$ cat src/rtl/bitwise_resp.sv
// bitwise_resp: valid/ready responder computing AND/OR/XOR on operand pairs.
// A two-stage pipeline feeds a small in-order result FIFO. Admission is
// credit based: anything already in the pipeline holds a FIFO slot, so the
// pipeline never stalls and a push always finds room.
module bitwise_resp #(
  parameter int WIDTH = 4,
  parameter int DEPTH = 4,
  parameter int CNT_W = 8
) (
  input  logic             clk,
  input  logic             rst_n,
  input  logic             in_valid,
  output logic             in_ready,
  input  logic [WIDTH-1:0] in_a,
  input  logic [WIDTH-1:0] in_b,
  input  logic [1:0]       in_op,
  output logic             out_valid,
  input  logic             out_ready,
  output logic [WIDTH-1:0] out_result,
  output logic             out_err,
  output logic [CNT_W-1:0] done_count
);

  localparam int PTR_W  = (DEPTH > 1) ? $clog2(DEPTH) : 1;
  localparam int FCNT_W = $clog2(DEPTH + 1);
  localparam int OCC_W  = $clog2(DEPTH + 3);
  localparam logic [OCC_W-1:0] DEPTH_OCC = OCC_W'(DEPTH);

  // Result packing: {err, result}. Reserved op yields zero with err set.
  function automatic logic [WIDTH:0] bitwise_op(
    input logic [WIDTH-1:0] a,
    input logic [WIDTH-1:0] b,
    input logic [1:0]       op
  );
    logic [WIDTH:0] r;
    case (op)
      2'b00:   r = {1'b0, a & b};
      2'b01:   r = {1'b0, a | b};
      2'b10:   r = {1'b0, a ^ b};
      default: r = {1'b1, {WIDTH{1'b0}}};
    endcase
    return r;
  endfunction

  logic             rdy_en;
  logic             accept;
  logic             push;
  logic             pop;
  logic [OCC_W-1:0] occ;

  logic             vld_p1;
  logic [WIDTH-1:0] a_p1;
  logic [WIDTH-1:0] b_p1;
  logic [1:0]       op_p1;

  logic             vld_p2;
  logic [WIDTH-1:0] res_p2;
  logic             err_p2;

  logic [WIDTH:0]   mem [DEPTH];
  logic [PTR_W-1:0] wr_ptr;
  logic [PTR_W-1:0] rd_ptr;
  logic [FCNT_W-1:0] fifo_cnt;
  logic [WIDTH:0]   head;

  // Credit-based admission from registered state only; rdy_en keeps
  // in_ready low until the first clock edge after reset release.
  always_comb begin
    occ      = OCC_W'(fifo_cnt) + OCC_W'(vld_p1) + OCC_W'(vld_p2);
    in_ready = rdy_en && (occ < DEPTH_OCC);
    accept   = in_valid && in_ready;
    push     = vld_p2;
    pop      = out_valid && out_ready;
  end

  // Pipeline valids and the ready-enable flag (control, async reset).
  always_ff @(posedge clk or negedge rst_n) begin
    if (!rst_n) begin
      rdy_en <= 1'b0;
      vld_p1 <= 1'b0;
      vld_p2 <= 1'b0;
    end else begin
      rdy_en <= 1'b1;
      vld_p1 <= accept;
      vld_p2 <= vld_p1;
    end
  end

  // Stage 1: capture operands on an accepted transfer.
  always_ff @(posedge clk) begin
    if (accept) begin
      a_p1  <= in_a;
      b_p1  <= in_b;
      op_p1 <= in_op;
    end
  end

  // Stage 2: compute result and error flag from stage 1.
  always_ff @(posedge clk) begin
    if (vld_p1) begin
      {err_p2, res_p2} <= bitwise_op(a_p1, b_p1, op_p1);
    end
  end

  // FIFO storage: push stage 2 into the tail slot.
  always_ff @(posedge clk) begin
    if (push) begin
      mem[wr_ptr] <= {err_p2, res_p2};
    end
  end

  // FIFO pointers and occupancy count; pointers wrap naturally.
  always_ff @(posedge clk or negedge rst_n) begin
    if (!rst_n) begin
      wr_ptr   <= '0;
      rd_ptr   <= '0;
      fifo_cnt <= '0;
    end else begin
      if (push) begin
        wr_ptr <= wr_ptr + PTR_W'(1);
      end
      if (pop) begin
        rd_ptr <= rd_ptr + PTR_W'(1);
      end
      case ({push, pop})
        2'b10:   fifo_cnt <= fifo_cnt + FCNT_W'(1);
        2'b01:   fifo_cnt <= fifo_cnt - FCNT_W'(1);
        default: fifo_cnt <= fifo_cnt;
      endcase
    end
  end

  // Delivered-result counter, wraps modulo 2^CNT_W.
  always_ff @(posedge clk or negedge rst_n) begin
    if (!rst_n) begin
      done_count <= '0;
    end else if (pop) begin
      done_count <= done_count + CNT_W'(1);
    end
  end

  // Show-ahead head; outputs forced to zero while the FIFO is empty so
  // reset and idle present clean values without resetting storage.
  always_comb begin
    head       = mem[rd_ptr];
    out_valid  = (fifo_cnt != '0);
    out_result = out_valid ? head[WIDTH-1:0] : '0;
    out_err    = out_valid && head[WIDTH];
  end

endmodule

$ cat config.mk
export PLATFORM = asap7
export DESIGN_NAME = bitwise_resp
export DESIGN_NICKNAME = d
export VERILOG_FILES = /design/src/rtl/bitwise_resp.sv
export SDC_FILE = /design/constraint.sdc
export NUM_CORES = 1
export LEC_CHECK = 0
export BUFFER_PORTS_ARGS = -buffer_cell BUFx2_ASAP7_75t_R
export CORE_UTILIZATION = 53
export CORNER = WC
export DETAILED_ROUTE_END_ITERATION = 8
export PLACE_DENSITY = 0.75
export SYNTH_ARGS = -nofsm -noshare
export SYNTH_HDL_FRONTEND = slang
export SYNTH_SLANG_ARGS = --single-unit
$ cat constraint.sdc
# times in ps, capacitances in fF
create_clock -name clk -period 420 [get_ports clk]
set_input_delay 42 -clock clk [delete_from_list [all_inputs] [get_ports clk]]
set_output_delay 42 -clock clk [all_outputs]
set_load 5 [all_outputs]
Word-level counts from Yosys, hierarchy flattened
Memories as Yosys holds them, arrays and structs flattened.
Cells that the tools add are included.
- flip-flop bits (word level): 33
- memory bits (writable): 20
- input port bits: 14
- output and inout bits: 15
- memories kept: 1
- add/sub/neg operators: 7
- order comparisons: 1
- eq/ne operators: 4
- mux-type cells: 5
- bitwise operators: 3
- reductions and logical operators: 7
- memories (name ; words ; bits a word ; rd ports ; clocked after memory_dff ; wr ports ; RTL line ; RTL):
    mem ; 4 ; 5 ; 1 ; 0 ; 1 ; 60 ; logic [WIDTH:0] mem [DEPTH];
- operator list (kind ; number):
    $pmux 5 s3 ; 1
    $add 8x1->8 const B ; 1
    $add 3x1->3 ; 2
    $pmux 3 s2 ; 1
    $add 2x1->2 const B ; 2
    $and 4x4->4 ; 1
    $eq 2x1->1 const B ; 2
    $eq 2x2->1 const B ; 2
    $logic_and 1x1->1 ; 4
    $mux 4 ; 1
    $or 4x4->4 ; 1
    $xor 4x4->4 ; 1
    $add 3x1->3 const B ; 1
    $lt 3x3->1 const B ; 1
    $reduce_bool 3->1 ; 1
    $sub 3x1->3 const B ; 1
    $logic_not 2->1 ; 1
    $mux 1 ; 2
    $reduce_bool 2->1 ; 1

Logic depth before layout (Yosys ltp)
Gate-level depths: netlist of run 1.
- word-level depth: 5
- gate-level depth with buffers: 6

Least setup slack after synthesis of run 1
OpenSTA, ideal clock, no wires.
- path kind: reg-to-reg
- from: register fifo_cnt[0]
- to: register a_p1[0]
- library setup time: 28.1 ps
- arrival time: 351.0 ps
- required time: 391.9 ps
- setup slack: 40.9 ps
- stages on the path, launching flop included: 7
- path buffers: 2
- path through: DFFASRHQNx1 BUFx6f MAJx2 OR5x1 NAND2x1 BUFx6f AO21x2
- cells in the longest elaborated chain, start to end: 5
- RTL lines (what ; RTL line ; RTL):
    start: declaration ; 63 ; logic [FCNT_W-1:0] fifo_cnt;
    start signal: assignment ; 126 ; 2'b10: fifo_cnt <= fifo_cnt + FCNT_W'(1);
    start signal: assignment ; 127 ; 2'b01: fifo_cnt <= fifo_cnt - FCNT_W'(1);
    start signal: assignment ; 128 ; default: fifo_cnt <= fifo_cnt;
    $add 3x1->3 (2 in a row) ; 69 ; occ = OCC_W'(fifo_cnt) + OCC_W'(vld_p1) + OCC_W'(vld_p2);
    $lt 3x3->1 ; 70 ; in_ready = rdy_en && (occ < DEPTH_OCC);
    $logic_and 1x1->1 ; 70 ;
    $logic_and 1x1->1 ; 71 ; accept = in_valid && in_ready;
    named net accept ; 46 ; logic accept;
    end signal: assignment ; 92 ; a_p1 <= in_a;
    end: declaration ; 52 ; logic [WIDTH-1:0] a_p1;
The timed path passes the listed nets, and every way through them passes these cells.
A chain may end at the register's enable or synchronous reset.

Worst setup path in the final report of run 1
- from: register fifo_cnt[0]
- to: output port in_ready
- cells in the longest elaborated chain, start to end: 4
- RTL lines (what ; RTL line ; RTL):
    $add 3x1->3 (2 in a row) ; 69 ;
    $lt 3x3->1 ; 70 ;
    $logic_and 1x1->1 ; 70 ;
    end: declaration ; 13 ; output logic in_ready,
Every way passes these cells.

==> results.md, run 1 <==
* Clk sinks at 53
* Final instance area at 43.48 um2
* Primary FF master, synth: DFFHQNx1
* Routed wire per std cell at about 1.4 um
* Final Cycle Share at 102.8%
* Syn Area/Cell at between 0.1 and 0.15 um2
* Non-filler instance count after layout at 399
* Final min period at approximately 430 ps
* RePlAce Congestion at about 0.53
* Final setup vio count at 6
* FF+latch area at ~17 um2
* Die area at 105.4 um2
* Critical path type: flip-flop to output port
* Startpoint Class: flip-flop
* Area growth syn-to-layout at 20.05%
* Run status: finished with violations
* Unrepaired setup endpoints after global routing: yes
* Slowest-stage cell, CP: DFFASRHQNx1
* DRC at 0
* Hold Vio Cnt, Final at 0
* DP Area at 40.40 um2
* DRT antenna net count at 0
* Flops & latches, synth at 53
* Min-delay worst type: primary input to flip-flop
* CTS tree: done
* Ys async rst share at roughly 34%
* DP Worst Slack at between 10 and 15 ps
* Worst-Skew Late Latency at between 80 and 90 ps
* Final hold slack at around 6.8 ps
* GRT Util Overall at 6.642%
* Vias/cell at 5.885
* Clock skew at around 12 ps
* M4 GRT Util at approximately 2.2%
* Global routing M2 resource utilization at between 15 and 20%
* First-pass GRT wire length at 941 um
* Cell variety after synth at 29
* Die W at 10.27 um
* Placed insts at around 370
* Seq/Total Area, Yosys at between 40% and 50%
* Share of layout cells above drive strength 1 at 44.54%
* HPWL after DPL at just under 400 um
* Root Buffer: BUFx2
* WL final at about 560 um
* Most used cell along the critical path: BUFx3
* Critical path data arrival time at slightly below 400 ps
* Std cell rows at 30
* DRT iter0 DRCs at 33
* Initial Util at 54.47%
* # IOs at 29
* Max Clk Rate at 2317 MHz
* Htree depth at 2
* M3 Use GR at between 10% and 20%
* CP max FO at 3
* Total CTS buffers at 5
* Largest stage delay, worst path at ~120 ps
* Area of the multi-input gates at ~16 um2
* Via Count at ~2,300
* Quantity of I/O buffers inserted on ports at 28
* Vias in the first global route at 2,163
* DR pass1 iterations at 3
* Mapped Cells at 260
* Top Usage Layer GRT: M2
* Number of fill cells at around 340
* Yosys warnings at 1
* Mapped Area at ~36 um2
* Critical Path RT at 378 ps
* Critical path endpoint category: output port
* Worst-path cell chain: BUFx3, AOI211x1, OR3x1, AOI21x1, BUFx3
* Most frequent cells in the layout: BUFx2, INVx1, DFFHQNx1
* Least-Margin Pin Slew at around 140 ps
* Maxcap violations at 0
* Max-slew violation count at 0
* Setup slack after layout at -11.59 ps
* Worst slew margin at 57.02%
* Height of the die at between 10 and 15 um
* Commonest non-fill, non-tap cell in the layout: BUFx2
* Global route overflow at 0
* Ant diodes at 0
* P per Cell Area at ~14,000 nW/um2
* Core area at ~66 um2
* Pin count of the biggest net entering global routing at 21
* Failing checks: negative setup slack
* Fin nets at about 350
* Clock slew at reported path FFs at approximately 71 ps
* Clk buf depth at 2
* P_leak at roughly 440 nW
* Max VDD drop at between 3 and 4 mV
## final timing paths
path	end	slack [ps]	depth (start not counted)	startpoint
setup / recovery	in_ready	-12	5	fifo_cnt[0]
hold / removal	a_p1[0]	7	3	in_a[0]
setup reg to reg	done_count[6]	12	6	fifo_cnt[0]
hold reg to reg	err_p2	87	1	err_p2
max in group asynchronous	wr_ptr[0]	353	4	rst_n
min in group asynchronous	done_count[2]	22	4	rst_n
## power breakdown
group / switching [mW] / total, mW / internal, mW
clock network: 0.0372 / 0.0496 / 0.0123
logic: 0.151 / 0.336 / 0.184
registers: 0.0342 / 0.243 / 0.209
total: 0.223 / 0.629 / 0.405
## per-stage QoR
| stage | utilization [%] | TNS [ps] | power, mW |
|---|---|---|---|
| after floorplan | - | 0 | 0.5113 |
| after global placement | 60.77 | 0 | 0.5526 |
| after detailed placement | 60.77 | 0 | 0.5566 |
| after CTS | 64.61 | -50.72 | 0.6297 |
| after global routing | 65.39 | -141.5 | 0.6516 |
| final | 65.39 | -41.34 | 0.6285 |
## Yosys cell counts, types with 4 or more instances
library cell / n / share of area (%)
XNOR2x2: 13 / 5.8
AND3x1: 12 / 2.9
XOR2x2: 4 / 1.8
DFFHQNx1: 35 / 28
INVx1: 40 / 4.8
BUFx2: 6 / 1.2
AO21x2: 9 / 2.5
OA21x2: 30 / 8.5
NAND2x1: 30 / 7.2
AO21x1: 10 / 2.4
BUFx6f: 4 / 1.6
OR3x1: 13 / 3.1
OA211x2: 14 / 4.5
DFFASRHQNx1: 18 / 19
## state kept, by name, summed over array words and instances, names as in the netlist
signal / cells
wr_ptr: 2
rdy_en: 1
mem: 20
op_p1: 2
done_count: 8
push: 1
rd_ptr: 2
a_p1: 4
b_p1: 4
vld_p1: 1
res_p2: 4
err_p2: 1
fifo_cnt: 3
## kinds of logic after synthesis
kind of cell	Yosys count	synth area share, %
buf+inv	54	8.615
xor+xnor	18	8.011
fa+ha+maj	1	0.3623
simple gates	65	16.18
flops	53	47.02
compound gates	68	19.69
other cells	1	0.1208
## what timing repair did
action	4_1_cts	5_1_grt
pin swaps	4	1
hold endpoints to repair	28	7
setup buffers	6	0
setup endpoints to repair	16	7
gates resized for setup	20	1
hold buffers	14	7
## critical path: cells and delay by family, from the launching register on
family / cells / cell delay (ps)
compound gates: 2 / 49
buf+inv: 2 / 82
simple gates: 1 / 54
flops: 1 / 118
## layer usage
layer | wire length, um | up-vias
M7 | 0 | -
M6 | 0 | 0
M5 | 17 | 0
M4 | 31 | 20
M3 | 269 | 93
M2 | 236 | 1255
M1 | - | 980
## final cells by class
cell class,instances,area share [%]
repair buffers,66,12.17
inverters,41,4.158
tie cells,19,1.911
multi-input cells,152,37.22
clock buffers,5,0.8384
well taps,60,4.024
clock inverters,3,0.5030
flip-flops and latches,53,39.17
No activity file was read; power rests on OpenSTA's default activity.
==> inputs of run 2 (changes only) <==
--- a/config.mk
+++ b/config.mk
@@ -6,10 +6,12 @@
 export NUM_CORES = 1
 export LEC_CHECK = 0
 export BUFFER_PORTS_ARGS = -buffer_cell BUFx2_ASAP7_75t_R
-export CORE_UTILIZATION = 53
+export CELL_PAD_IN_SITES_DETAIL_PLACEMENT = 2
+export CELL_PAD_IN_SITES_GLOBAL_PLACEMENT = 2
+export CORE_UTILIZATION = 39
 export CORNER = WC
 export DETAILED_ROUTE_END_ITERATION = 8
-export PLACE_DENSITY = 0.75
+export PLACE_DENSITY_LB_ADDON = 0.1
 export SYNTH_ARGS = -nofsm -noshare
 export SYNTH_HDL_FRONTEND = slang
 export SYNTH_SLANG_ARGS = --single-unit
==> run 2 against run 1 <==
The flow still finishes with violations (negative setup slack); combinational power increased by 1%; register-to-register slack got worse by 10 ps; critical path type unchanged; worst setup slack got worse by 1.6 ps.
==> results.md, run 2 (synthesized netlist as in run 1, its figures left out) <==
* Final setup vio count at 6
* Max Clk Rate at approximately 2300 MHz
* Clock skew at 11.01 ps
* Clk buf depth at 2
* R2R setup slack at ~2.3 ps
* P per Cell Area at 14,410 nW/um2
* Worst slew margin at between 50% and 60%
* Pin count of the biggest net entering global routing at 21
* First-pass GRT wire length at roughly 1.1 mm
* Vias in the first global route at 2,401
* Largest registers: mem (20), done_count (8)
* Max FFs per register at 20
* CP max FO at 20
* Final instance area at around 44 um2
* DRT antenna net count at 0
* Most frequent cells in the layout: BUFx2, INVx1, DFFHQNx1
* Height of the die at approximately 12 um
* Worst-Skew Late Latency at 89 ps
* Critical Path RT at ~380 ps
* Core area at between 90 and 100 um2
* Run status: finished with violations
* Initial Util at 40.10%
* Setup slack after layout at -13.18 ps
* Max-slew violation count at 0
* Non-filler instance count after layout at ~420
* Reg2reg start: fifo_cnt[0]
* Routed wl M3 at about 330 um
* R2R cell count at 6
* Share of layout cells above drive strength 1 at between 40% and 50%
* CTS tree: done
* Top layer in use: M5
* Worst hold start: out_ready
* Critical path type: flip-flop to output port
* HPWL after DPL at 473.4 um
* Least-Margin Pin Slew at roughly 150 ps
* Total CTS buffers at 5
* Critical path data arrival time at approximately 400 ps
* Hold Vio Cnt, Final at 0
* WL final at roughly 690 um
* Clk sinks at 53
* Worst Hold Endpoint: rd_ptr[0]
* Critical path endpoint category: output port
* Final Cycle Share at 103.1%
* DR pass1 iterations at 3
* Largest Register: mem
* Unrepaired setup endpoints after global routing: yes
* Std cell rows at 35
* Hold Path Stages at 3
* Global route overflow at 0
* Maxcap violations at 0
* Root Buffer: BUFx2
* M2 Wirelength at between 300 and 400 um
* Placed insts at around 380
* Total negative slack at -61.34 ps
* Fin nets at about 360
* Quantity of I/O buffers inserted on ports at 28
* Area growth syn-to-layout at 22.34%
* Htree depth at 2
* Startpoint Class: flip-flop
* DP Worst Slack at about 7.3 ps
* DRT iter0 DRCs at between 60 and 70
* Routed wire per std cell at ~1.7 um
* Final hold slack at 12.36 ps
* Worst reg2reg path endpoint: done_count[6]
* Via Count at around 2,400
* Ant diodes at 0
* Max VDD drop at 4.195 mV
* RePlAce Congestion at between 0.5 and 0.6
* Final min period at between 400 and 500 ps
* Die area at about 140 um2
* DP Area at between 40 and 50 um2
* Commonest non-fill, non-tap cell in the layout: BUFx2
* Total Power at 0.6383 mW
* M4 WL at approximately 32 um
* # IOs at 29
* Vias/cell at between 5 and 6
* Failing checks: negative setup slack
* Die W at about 12 um
* Min-delay worst type: primary input to flip-flop
* GRT Util Overall at under 10%
* Clock slew at reported path FFs at about 72 ps
* Util after Layout at 49.06%
* DRC at 0
* P_leak at around 450 nW
run 2: changes by cell type in the layout (fill, tap and decap cells not counted):
cell	delta
BUFx2	+3
BUFx6f	-1
INVx1	-1
BUFx4f	+2
OR3x1	-1
OR3x2	+1
BUFx3	+3
run 2: worst max path at each step:
stage	cells past startpoint	endpoint	start	slack [ps]
after floorplan	6	a_p1[0]	fifo_cnt[0]	41
after global placement	4	a_p1[0]	fifo_cnt[0]	12
after detailed placement	4	a_p1[2]	fifo_cnt[0]	7
after CTS	5	out_result[1]	rd_ptr[0]	-16
after global routing	5	out_result[1]	rd_ptr[0]	-31
final	5	out_result[1]	rd_ptr[0]	-13
run 2: layer usage:
layer	vias to the layer above	global-route usage [%]
M6	0	0
M1	992	-
M2	1374	14.68
M3	64	12.80
M5	0	1.684
M4	19	2.158
M7	-	0
run 2: area by class of cell:
cell class,instances,area [um2]
Tie cell,19,0.8311
Tap cell,70,2.041
Clock inverter,2,0.1750
Fill cell,605,46.01
Sequential cell,53,17.03
Inverter,41,1.808
Multi-Input combinational cell,152,16.20
Clock buffer,6,0.4811
Timing Repair Buffer,72,5.745
run 2: timing repair:
action | 4_1_cts | 5_1_grt
endpoints found under the setup margin | 16 | 18
gates resized for setup | 16 | 5
endpoints found under the hold margin | 28 | 10
pin swaps | 3 | 3
setup buffers | 8 | 1
hold buffers | 18 | 5
run 2: critical path, stage by stage (launching register included):
cell and delay (ps):
DFFASRHQNx1 108, BUFx6f 49, NAND2x1 18, OA211x2 55, OA21x2 39, BUFx4f 33
run 2: power by group:
group | internal (mW) | switching, mW | leakage, nW | total, mW
registers | 0.209 | 0.0351 | 151 | 0.244
logic | 0.186 | 0.154 | 289 | 0.340
clock network | 0.0154 | 0.0388 | 9.43 | 0.0542
